File: config.mk
export PLATFORM = asap7
export DESIGN_NAME = fwd_hazard_unit
export DESIGN_NICKNAME = d
export VERILOG_FILES = /design/src/rtl/fwd_hazard_unit_pkg.sv /design/src/rtl/fwd_hazard_unit_src_match.sv /design/src/rtl/fwd_hazard_unit.sv
export SDC_FILE = /design/constraint.sdc
export NUM_CORES = 1
export LEC_CHECK = 0
export BUFFER_PORTS_ARGS = -buffer_cell BUFx2_ASAP7_75t_R
export CAP_MARGIN = 20
export CELL_PAD_IN_SITES_DETAIL_PLACEMENT = 1
export CELL_PAD_IN_SITES_GLOBAL_PLACEMENT = 1
export CORE_ASPECT_RATIO = 1.4
export CORE_MARGIN = 2
export CORE_UTILIZATION = 40
export CORNER = TC
export DETAILED_ROUTE_END_ITERATION = 10
export PLACE_DENSITY = 0.88
export SLEW_MARGIN = 20
export SYNTH_ARGS = -nofsm -noshare
export SYNTH_HDL_FRONTEND = slang
export SYNTH_SLANG_ARGS = --single-unit
File: constraint.sdc
# times in ps, capacitances in fF
create_clock -name clk -period 370 [get_ports clk]
set_input_delay 18.5 -clock clk [delete_from_list [all_inputs] [get_ports clk]]
set_output_delay 18.5 -clock clk [all_outputs]
set_load 0.5 [all_outputs]
File: src/rtl/fwd_hazard_unit_pkg.sv
// Shared encodings and the shadow-pipeline stage record for the forwarding/hazard unit.
package fwd_pkg;

   // Stage records carry rd at a fixed width; REG_AW of any instance must not exceed it.
   localparam int RD_W_MAX = 8;

   localparam logic [1:0] FWD_NONE = 2'b00;
   localparam logic [1:0] FWD_EX   = 2'b01;
   localparam logic [1:0] FWD_MEM  = 2'b10;
   localparam logic [1:0] FWD_WB   = 2'b11;

   typedef struct packed {
      logic                valid;
      logic [RD_W_MAX-1:0] rd;
      logic                we;
      logic                is_load;
   } stage_t;

   function automatic logic stage_hit(input stage_t s, input logic [RD_W_MAX-1:0] rs);
      return s.valid & s.we & (s.rd == rs);
   endfunction

endpackage

File: src/rtl/fwd_hazard_unit_src_match.sv
// Per-source dependency check: picks the youngest matching producer and flags a load-use hazard.
module fwd_src_match
   import fwd_pkg::*;
#(
   parameter int DATA_W      = 8,
   parameter int REG_AW      = 3,
   parameter int FLAG_REG    = 5,
   parameter int ZERO_REG_EN = 0
) (
   input  logic [REG_AW-1:0] rs_i,
   input  stage_t            ex_i,
   input  stage_t            mem_i,
   input  stage_t            wb_i,
   input  logic [DATA_W-1:0] ex_data_i,
   input  logic [DATA_W-1:0] mem_data_i,
   input  logic [DATA_W-1:0] wb_data_i,
   input  logic              flag_i,
   output logic [1:0]        sel_o,
   output logic [DATA_W-1:0] data_o,
   output logic              load_hit_o
);

   logic [RD_W_MAX-1:0] rs_ext;
   logic                is_flag;
   logic                zero_blk;
   logic                hit_ex;
   logic                hit_mem;
   logic                hit_wb;
   logic                unused_bits;

   assign rs_ext   = RD_W_MAX'(rs_i);
   assign is_flag  = (32'(rs_i) == FLAG_REG);
   assign zero_blk = (ZERO_REG_EN != 0) && (rs_i == '0);

   assign hit_ex  = stage_hit(ex_i, rs_ext) & ~zero_blk;
   assign hit_mem = stage_hit(mem_i, rs_ext) & ~zero_blk;
   assign hit_wb  = stage_hit(wb_i, rs_ext) & ~zero_blk;

   // Only the EX stage can still be waiting on load data.
   assign unused_bits = mem_i.is_load ^ wb_i.is_load;

   always_comb begin
      sel_o  = FWD_NONE;
      data_o = '0;
      if (is_flag) begin
         sel_o  = FWD_WB;
         data_o = DATA_W'(flag_i);
      end else if (hit_ex) begin
         sel_o  = FWD_EX;
         data_o = ex_data_i;
      end else if (hit_mem) begin
         sel_o  = FWD_MEM;
         data_o = mem_data_i;
      end else if (hit_wb) begin
         sel_o  = FWD_WB;
         data_o = wb_data_i;
      end
   end

   assign load_hit_o = hit_ex & ex_i.is_load & ~is_flag;

endmodule

File: src/rtl/fwd_hazard_unit.sv
// Forwarding and load-use hazard unit with its own EX/MEM/WB destination scoreboard and sticky flag.
module fwd_hazard_unit
   import fwd_pkg::*;
#(
   parameter int DATA_W      = 8,
   parameter int REG_AW      = 3,
   parameter int NUM_SRC     = 2,
   parameter int FLAG_REG    = 5,
   parameter int ZERO_REG_EN = 0,
   parameter int CNT_W       = 16
) (
   input  logic                      clk,
   input  logic                      rst_n,
   input  logic                      id_valid,
   input  logic [NUM_SRC*REG_AW-1:0] id_rs,
   input  logic [REG_AW-1:0]         id_rd,
   input  logic                      id_we,
   input  logic                      id_is_load,
   input  logic                      flush,
   input  logic [DATA_W-1:0]         ex_data,
   input  logic [DATA_W-1:0]         mem_data,
   input  logic [DATA_W-1:0]         wb_data,
   input  logic                      flag_set,
   input  logic                      flag_clr,
   output logic [NUM_SRC*2-1:0]      fwd_sel,
   output logic [NUM_SRC*DATA_W-1:0] fwd_data,
   output logic                      stall,
   output logic                      flag,
   output logic [CNT_W-1:0]          stall_cnt
);

   stage_t             ex_q, ex_d;
   stage_t             mem_q;
   stage_t             wb_q;
   logic               flag_q, flag_d;
   logic [CNT_W-1:0]   cnt_q, cnt_d;
   logic [NUM_SRC-1:0] load_hit;

   for (genvar g = 0; g < NUM_SRC; g++) begin : g_src
      fwd_src_match #(
         .DATA_W      (DATA_W),
         .REG_AW      (REG_AW),
         .FLAG_REG    (FLAG_REG),
         .ZERO_REG_EN (ZERO_REG_EN)
      ) u_match (
         .rs_i       (id_rs[g*REG_AW +: REG_AW]),
         .ex_i       (ex_q),
         .mem_i      (mem_q),
         .wb_i       (wb_q),
         .ex_data_i  (ex_data),
         .mem_data_i (mem_data),
         .wb_data_i  (wb_data),
         .flag_i     (flag_q),
         .sel_o      (fwd_sel[g*2 +: 2]),
         .data_o     (fwd_data[g*DATA_W +: DATA_W]),
         .load_hit_o (load_hit[g])
      );
   end

   // A flushed decode slot can never stall, even if it depends on a load.
   assign stall = id_valid & ~flush & (|load_hit);

   always_comb begin
      ex_d         = '0;
      ex_d.valid   = id_valid & ~flush & ~stall;
      ex_d.rd      = RD_W_MAX'(id_rd);
      ex_d.we      = id_we;
      ex_d.is_load = id_is_load;
   end

   always_comb begin
      flag_d = flag_q;
      if (flag_clr) begin
         flag_d = 1'b0;
      end else if (flag_set) begin
         flag_d = 1'b1;
      end
   end

   always_comb begin
      cnt_d = cnt_q;
      if (stall && (cnt_q != '1)) begin
         cnt_d = cnt_q + CNT_W'(1);
      end
   end

   always_ff @(posedge clk or negedge rst_n) begin
      if (!rst_n) begin
         ex_q   <= '0;
         mem_q  <= '0;
         wb_q   <= '0;
         flag_q <= 1'b0;
         cnt_q  <= '0;
      end else begin
         ex_q   <= ex_d;
         mem_q  <= ex_q;
         wb_q   <= mem_q;
         flag_q <= flag_d;
         cnt_q  <= cnt_d;
      end
   end

   assign flag      = flag_q;
   assign stall_cnt = cnt_q;

endmodule

==> summary.txt, run 1 <==
Logic synthesis
  – Leading cell type by number of instances after synthesis: INVx1
  – Mapped cell area: 28.78 um2
  – Ys Warns: 1
  – Post-synth top area share: 43.47%
  – Synth top cells by count: INVx1 (38), DFFASRHQNx1 (33), AO22x1 (30)
  – Ys flop type: DFFASRHQNx1
  – Syn_area_per_cell: 0.1515 um2
  – Netlist cell types: 25
  – Synth area leader: DFFASRHQNx1
  – Cells after synthesis: 190
  – Yosys reg bits: 33
  – Async SR Flop Fraction: 100.0%
  – Most area-consuming cells after synthesis: DFFASRHQNx1 (43%), AO22x1 (14%), XNOR2x2 (6.7%), XOR2x2 (6.7%), INVx1 (5.8%)
  – Seq/Total Area, Yosys: 43.47%

Die
  – Core Region: 68.76 um2
  – Initial Utilization: 41.86%
  – Die area: 156.7 um2
  – Die height: 14.04 um
  – Die width: 11.17 um
  – Rows: 36
  – I/O pin cnt: 79

Clocking
  – Num CTS Buffers: 5
  – CTS tree: done
  – Worst-path clk slew: 30 ps
  – Clock root buffer: BUFx2
  – # H-tree levels: 2
  – Max clock buf depth: 2
  – Worst skew pair latency: 50 ps
  – Sink Count: 33
  – Post-CTS resize count: 0

Detailed routing
  – First DRT Iteration DRCs: 60
  – Wire length on M4: 66 um
  – Via Count: 2320
  – Wl on M2: 282 um
  – Drt wl/cell: 1.872 um
  – DRC viols: 0
  – First-pass iteration count of the detailed router: 2
  – Via density: 5.728
  – Post-Route WL: 758 um
  – ANT nets after route: 0
  – M3 wire len: 377 um

Worst setup path
  – Cell family with most CP delay: simple AND/OR/NAND/NOR gates
  – Worst-path fanout max: 9
  – Worst-case reg-to-reg path depth: 7
  – CP peak stage delay: 72 ps
  – Critical R2R Capture: stall_cnt[6]
  – Crit Reg-Reg Startpoint: ex_q[3]
  – CP bufs+invs: 1
  – Reg2Reg Setup Slack: 15 ps
  – Worst path arrival time: 388 ps
  – Crit Path Category: reg -> reg
  – CP Launch Type: register
  – Most Frequent Cell on Critical Path: XNOR2x2
  – CP max-delay cell: DFFASRHQNx1
  – Critical Path Sink Type: register
  – WP data required: 404 ps
  – Crit-path cells: XNOR2x2 > OR5x1 > OR3x1 > AO32x1 > BUFx3 > OR4x1 > XNOR2x2

Placement
  – Buffers on Ports: 78
  – HPWL Detailed: 637 um
  – Pre-CTS setup slack: 19.05 ps
  – Routability cong.: 0.5452

Timing
  – Setup Viol. Count Final: 0
  – Setup TNS: 0 ps
  – Hold Slack: 0.9438 ps
  – Final min period: 354.7 ps
  – Fin. max-slew vios: 0
  – Post-route setup slack: 15.34 ps
  – Skew final: 3.969 ps
  – RSZ-0062 raised after global routing: no
  – Fmax: 2820 MHz
  – Worst Tran Pin Value: 147.3 ps
  – Fin. Hold Viols: 0
  – Final Cycle Share: 95.85%
  – Slew HR: 53.97%

Final layout
  – Area growth syn-to-layout: 40.93%
  – # nets final: 375
  – Share of cells above drive strength 1: 45.95%
  – Ant. Diodes: 0

Run status
  – Status: finished, final reports clean

Power
  – Leak Pwr: 31.13 nW
  – Power per cell area: 4682 mW/mm2
  – Maximum VDD drop: 1.346 mV

GRT
  – Vias in the first global route: 2355
  – Largest net degree at the start of global routing: 34
  – First-pass GRT wire length: 1198 um
  – Overall fraction of global-route tracks in use: 5.947%
  – GRT overflow: 0

Hold path
  – Hold Path Class: in -> async

Flow run
  – Max-Cap Viols: 0
-- per-layer routing --
layer  up-vias  part of all wire (%)  global-route usage [%]
M7           -                     0                       0
M6           0                     0                       0
M5           0                   4.1                   1.899
M4          31                   8.7                   1.985
M3         143                    50                   12.80
M2        1244                    37                   12.09
M1         902                     -                       -
-- power by group --
part	internal, mW	switching (mW)	total [mW]
clock	0.0251	0.0328	0.0579
sequential	0.0815	0.00399	0.0855
combinational	0.0265	0.0200	0.0465
-- registers in the layout, indices dropped and copies added, names as in the netlist --
signal     flops
ex_q           6
flag           1
mem_q          5
stall_cnt     16
wb_q           5
-- placed cells by master, fill, tap and decap left out, drive strengths merged --
cell type,n
AO21,3
OR5,3
AND3,2
AO22,30
OAI21,2
OA211,1
XOR2,12
NOR3,1
NAND2,2
DFFASRHQN,33
OR3,6
XNOR2,16
AND4,4
BUF,112
AO222,2
NAND3,1
INV,38
AO32,1
OR4,9
AND2,6
OA21,4
TIEHI,33
NOR2,8
OR2,4
-- layout make-up --
cell class / instances / area, um2
repair buffers: 106 / 7.859
tie cells: 33 / 1.443
flip-flops and latches: 33 / 12.51
well taps: 72 / 2.100
clock buffers: 6 / 0.5686
fillers: 540 / 28.20
multi-input cells: 117 / 14.42
inverters: 38 / 1.662
-- metrics by stage --
stage / instance area (um2) / power [mW] / std cells / util [%]
6_report: 40.56 / 0.1899 / 405 / 58.99
5_1_grt: 40.56 / 0.1962 / 405 / 58.99
4_1_cts: 40.56 / 0.1906 / 405 / 58.99
3_5_place_dp: 38.61 / 0.1312 / 380 / 56.15
3_3_place_gp: 38.61 / 0.1304 / 380 / 56.15
2_1_floorplan: 30.18 / 0.1106 / 222 / -
-- cells by family after synthesis --
logic type | share of synthesized area (%)
flip-flops | 43.47
buffers and inverters | 6.282
AO/OA/AOI/OAI | 18.84
other | 0.1520
XOR/XNOR | 15.81
AND/OR/NAND/NOR | 15.45
-- worst max-delay path by stage --
| stage | startpoint | endpoint | cells after the start |
|---|---|---|---|
| 4_1_cts | ex_q[3] | stall_cnt[6] | 7 |
| 3_5_place_dp | ex_q[3] | stall_cnt[6] | 7 |
| 3_3_place_gp | ex_q[3] | stall_cnt[6] | 7 |
| 2_1_floorplan | ex_q[3] | stall_cnt[12] | 7 |
| 5_1_grt | mem_q[2] | fwd_data[0] | 7 |
| 6_report | ex_q[3] | stall_cnt[6] | 7 |
-- what timing repair did --
| action | CTS | global route |
|---|---|---|
| hold buffers | 19 | 0 |
| setup endpoints to repair | 0 | 0 |
| setup buffers | 0 | 0 |
| hold endpoints to repair | 40 | 0 |
No activity file was read; power rests on OpenSTA's default activity.
==> run 2: changes to the inputs <==
Settings changed: RECOVER_POWER from default to 100, REMOVE_ABC_BUFFERS from default to 1.
==> run 2 against run 1 <==
Compared with the run above:
- design area grew 0.61%
- maximum frequency is 1.5% lower
- critical path depth stayed put
- via count increased by 3.1%
- highest routed layer unchanged
- die area unchanged
- final cell count rose by 0.49%
- power grew 9.1%
- core utilization rose by 0.36 points
- combinational power hardly changed
==> summary.txt, run 2 (synthesis results as in run 1) <==
Final layout
  – Area growth syn-to-layout: 41.79%
  – Share of cells above drive strength 1: 46.27%
  – # nets final: 375
  – Ant. Diodes: 0
  – Most common cell after layout, fill and taps aside: BUFx2
  – Most frequent cells in the layout: BUFx2 (109), INVx1 (38), DFFASRHQNx1 (33), TIEHIx1 (33), AO22x1 (30)
  – Max reg flops: 16

GRT
  – Grt M2 use: 11.73%
  – Top Usage Layer GRT: M3
  – M3 Usage GRT: 14.43%
  – Global Route M4 Usage: 3.273%
  – Vias in the first global route: 2414
  – First-pass GRT wire length: 1279 um
  – Largest net degree at the start of global routing: 34
  – Overall fraction of global-route tracks in use: 6.458%
  – GRT overflow: 0

Power
  – Power per cell area: 5076 mW/mm2
  – Clock share of power: 36.2%
  – Sw Pwr: 61.93 uW
  – Maximum VDD drop: 1.366 mV
  – Leak Pwr: 31.19 nW
  – Sw Ratio: 29.90%
  – Flop pwr share: 41.3%
  – Pwr Total: 207.2 uW
  – P_int: 145.2 uW
  – Logic pwr share: 22.5%

Detailed routing
  – ANT nets after route: 0
  – Drt wl/cell: 2.061 um
  – Via Count: 2393
  – Via density: 5.880
  – Post-Route WL: 839 um
  – DRC viols: 0
  – First-pass iteration count of the detailed router: 3
  – First DRT Iteration DRCs: 66

Worst setup path
  – CP Launch Type: register
  – Worst-case reg-to-reg path depth: 7
  – Crit Path Category: reg -> reg
  – Critical Path Sink Type: register
  – Worst-path fanout max: 14
  – WP data required: 406 ps
  – Worst path arrival time: 396 ps

Timing
  – Hold Slack: 1.907 ps
  – Skew final: 4.845 ps
  – Worst Tran Pin Value: 145.1 ps
  – RSZ-0062 raised after global routing: no
  – Final Cycle Share: 97.36%
  – Setup Viol. Count Final: 0
  – Slew HR: 54.67%
  – Final min period: 360.2 ps
  – Fin. max-slew vios: 0
  – Fin. Hold Viols: 0
  – Fmax: 2776 MHz
  – Setup TNS: 0 ps

Hold path
  – Hold Path Class: in -> reg
  – Hold depth: 3

Clocking
  – # H-tree levels: 2
  – Post-CTS Setup Bufs: 0
  – Worst skew pair latency: 52 ps
  – Post-CTS resize count: 0
  – CTS tree: done
  – Hold Buf Count CTS: 20
  – Sink Count: 33
  – Worst-path clk slew: 34 ps
  – Clock root buffer: BUFx2
  – Max clock buf depth: 2
  – Num CTS Buffers: 5

Placement
  – Buffers on Ports: 78
  – HPWL Detailed: 678.7 um
  – Routability cong.: 0.5504

Die
  – Die area: 156.7 um2
  – Rows: 36
  – Core Region: 68.76 um2
  – Initial Utilization: 41.86%
  – Die width: 11.17 um
  – I/O pin cnt: 79
  – Die height: 14.04 um

Run status
  – Status: finished, final reports clean

Flow run
  – Max-Cap Viols: 0
-- run 2: final timing paths --
kind	to	start	slack, ps
max	stall_cnt[13]	ex_q[3]	10
min reg2reg	wb_q[1]	mem_q[1]	48
min	ex_q[10]	flush	2
max in group asynchronous	wb_q[4]	rst_n	333
min in group asynchronous	stall_cnt[9]	rst_n	2
max reg2reg	stall_cnt[13]	ex_q[3]	10
-- run 2: stage by stage --
step	instance area [um2]	worst slack, ps	std cells	util (%)
3_3_place_gp	38.49	23.36	378	55.98
2_1_floorplan	30.03	6.186	221	-
4_1_cts	40.81	9.917	406	59.35
6_report	40.81	9.770	407	59.35
5_1_grt	40.81	1.921	407	59.35
3_5_place_dp	38.49	16.94	378	55.98
-- run 2: layer usage --
layer  share of wire [%]  wire length [um]
M3                    52               435
M2                    33               281
M4                    11                96
M7                     0                 0
M6                     0                 0
M5                   3.1                26
-- run 2: power by group through the flow --
stage / clock, mW / sequential (mW) / combinational, mW
6_report: 0.0750 / 0.0855 / 0.0466
5_1_grt: 0.0782 / 0.0859 / 0.0492
4_1_cts: 0.0749 / 0.0856 / 0.0468
3_5_place_dp: 0 / 0.0881 / 0.0432
3_3_place_gp: 0 / 0.0879 / 0.0423
2_1_floorplan: 0 / 0.0884 / 0.0222
-- run 2: area by class of cell --
class / count / area (um2)
flip-flops and latches: 33 / 12.51
tie cells: 33 / 1.443
multi-input cells: 117 / 14.42
fillers: 531 / 27.95
clock buffers: 7 / 0.7727
inverters: 38 / 1.662
well taps: 72 / 2.100
clock inverters: 1 / 0.08748
repair buffers: 106 / 7.815
-- run 2: critical path: stages (launching register included) --
cell and delay (ps):
DFFASRHQNx1 74, XNOR2x2 40, OR5x1 52, OR3x1 35, AO32x1 36, BUFx6f 25
OR5x1 50, XNOR2x2 30
==> run 3: changes to the inputs <==
Settings changed: PLACE_DENSITY 0.88 to 0.86, SYNTH_HIERARCHICAL from default to 1, SYNTH_MINIMUM_KEEP_SIZE from default to 0.
==> run 3 against run 2 <==
Compared with the run above:
- the flow now finishes with violations (negative hold slack, negative setup slack)
- synthesized cell count increased by 20%
- power decreased by 0.18%
- highest routed layer unchanged
- clock-buffer cell count increased by 1
- clock power increased by 6.0%
- routed wire length increased by 8.0%
- area after synthesis increased by 11%
- largest power group unchanged
- non-clock buffer count increased by 13
- die area increased by 7.1%
- worst hold slack got worse by 2.8 ps
- maximum frequency decreased by 5.8%
- core utilization increased by 1.5 points
- setup slack got worse by 22 ps
==> summary.txt, run 3 <==
Run status
  – Status: finished, violations left
  – Failing checks: negative hold slack, negative setup slack

Logic synthesis
  – Ys Warns: 34
  – Cells after synthesis: 228
  – Syn_area_per_cell: 0.1396 um2
  – Mapped cell area: 31.83 um2

Timing
  – Fin. Hold Viols: 1
  – Skew final: 5.022 ps
  – Final min period: 382.5 ps
  – Fin. max-slew vios: 0
  – Final Cycle Share: 103.4%
  – RSZ-0062 raised after global routing: yes
  – Setup Viol. Count Final: 6
  – Post-route setup slack: -12.54 ps
  – Fmax: 2614 MHz
  – Hold Slack: -0.9090 ps
  – Worst Tran Pin Value: 151.8 ps
  – Slew HR: 52.57%

Die
  – Initial Utilization: 41.63%
  – Die width: 11.54 um
  – I/O pin cnt: 79
  – Core Region: 76.46 um2
  – Rows: 38
  – Die height: 14.55 um
  – Die area: 167.9 um2

Clocking
  – # H-tree levels: 2
  – Worst-path clk slew: 30 ps
  – Worst skew pair latency: 53 ps
  – Clock root buffer: BUFx2
  – Max clock buf depth: 2
  – CTS tree: done
  – Sink Count: 33
  – Num CTS Buffers: 5

Placement
  – Area after DPL: 43.14 um2
  – Routability cong.: 0.5883
  – Buffers on Ports: 78
  – Placed cell count: 453
  – Pre-CTS setup slack: -17.11 ps
  – HPWL Detailed: 735.5 um

Detailed routing
  – Via Count: 2794
  – First-pass iteration count of the detailed router: 4
  – Wl on M2: 325 um
  – First DRT Iteration DRCs: 92
  – DRC viols: 0
  – Wire length on M4: 75 um
  – Post-Route WL: 906 um
  – Drt wl/cell: 1.857 um
  – ANT nets after route: 0
  – Via density: 5.725
  – M3 wire len: 462 um
  – Top Layer Used: M5

Final layout
  – Ant. Diodes: 0
  – Finished Layout Cells: 488
  – Fin area: 46.52 um2
  – # nets final: 452
  – Register area: 12.51 um2
  – Share of cells above drive strength 1: 46.84%
  – Layout filler cell count: 640
  – Final design utilization: 60.85%
  – Area growth syn-to-layout: 46.18%
  – Most frequent cells in the layout: BUFx2 (106), INVx1 (44), DFFASRHQNx1 (33), TIEHIx1 (33), TIELOx1 (30)
  – Most common cell after layout, fill and taps aside: BUFx2
  – Multi-input combinational cell area: 17.03 um2
  – Max reg flops: 16

Worst setup path
  – Crit-path cells: INVx2 > XOR2x2 > OR3x1 > NOR2x1 > AND3x1 > NOR2x1 > OR4x1 > BUFx3 > OR3x1 > AO21x1 > XNOR2x2
  – CP peak stage delay: 65 ps
  – CP max-delay cell: DFFASRHQNx1
  – WP data required: 407 ps
  – Critical Path Sink Type: register
  – Crit Path Category: reg -> reg
  – Worst-path fanout max: 4
  – Worst path arrival time: 420 ps
  – CP Launch Type: register

GRT
  – Overall fraction of global-route tracks in use: 6.441%
  – First-pass GRT wire length: 1386 um
  – Vias in the first global route: 2756
  – GRT overflow: 0
  – Largest net degree at the start of global routing: 34

Power
  – Maximum VDD drop: 1.866 mV
  – Power per cell area: 4444 mW/mm2
  – Leak Pwr: 40.30 nW

Hold path
  – Hold Path Class: in -> async

Flow run
  – Max-Cap Viols: 0
run 3: cell types whose count changed in the layout (fill, tap and decap cells not counted), sizes merged, moves of 4 or more:
cell | previous run | this run
TIELO | 0 | 30
INV | 39 | 46
AO22 | 30 | 2
OR3 | 6 | 20
OA211 | 1 | 17
AO221 | 0 | 16
NAND2 | 2 | 6
BUF | 113 | 127
run 3: area by class of cell:
class / instances / share of cell area (%)
Sequential cell: 33 / 26.89
Tap cell: 76 / 4.763
Inverter: 46 / 4.387
Timing Repair Buffer: 119 / 19.46
Tie cell: 63 / 5.923
Clock buffer: 8 / 1.974
Multi-Input combinational cell: 143 / 36.60
run 3: routing by layer:
metal | global-route usage, % | up-vias
M4 | 2.660 | 34
M7 | 0 | -
M6 | 0 | 0
M2 | 12.20 | 1522
M3 | 14.02 | 141
M5 | 2.301 | 0
M1 | - | 1097
run 3: what timing repair did:
action / 4_1_cts / 5_1_grt
pin swaps: 14 / 1
setup buffers: 2 / 2
endpoints found under the hold margin: 40 / 0
gates resized for setup: 6 / 2
hold buffers: 23 / 0
endpoints found under the setup margin: 10 / 11
gates cloned: 0 / 0
run 3: metrics by stage:
step	total power [mW]	setup TNS [ps]
floorplan	0.1094	-93.26
global placement	0.1245	-45.27
detailed placement	0.1251	-78.15
CTS	0.2074	-32.99
global route	0.2137	-151.7
finish	0.2068	-46.38
run 3: power breakdown:
part / internal, mW / leakage (nW) / switching [mW]
Sequential: 0.0838 / 6.05 / 0.00114
Combinational: 0.0221 / 33.1 / 0.0202
Clock: 0.0430 / 1.13 / 0.0365
Total: 0.149 / 40.3 / 0.0579
run 3: path summary, 6_finish.rpt:
path,cells after the start,slack (ps),endpoint,start
max reg2reg,11,-13,stall_cnt[6],ex_q[3]
max,11,-13,stall_cnt[6],ex_q[3]
min,2,-0.9,ex_q[4],rst_n
min reg2reg,1,48,wb_q[1],mem_q[1]
max in group asynchronous,2,334,ex_q[0],rst_n
min in group clk,4,4,ex_q[10],flush
run 3: worst max-delay path: cells and delay by family (launching register included):
kind / cells / cell delay, ps
simple gates: 6 / 174
flops: 1 / 65
xor+xnor: 2 / 59
buf+inv: 2 / 41
compound gates: 1 / 28
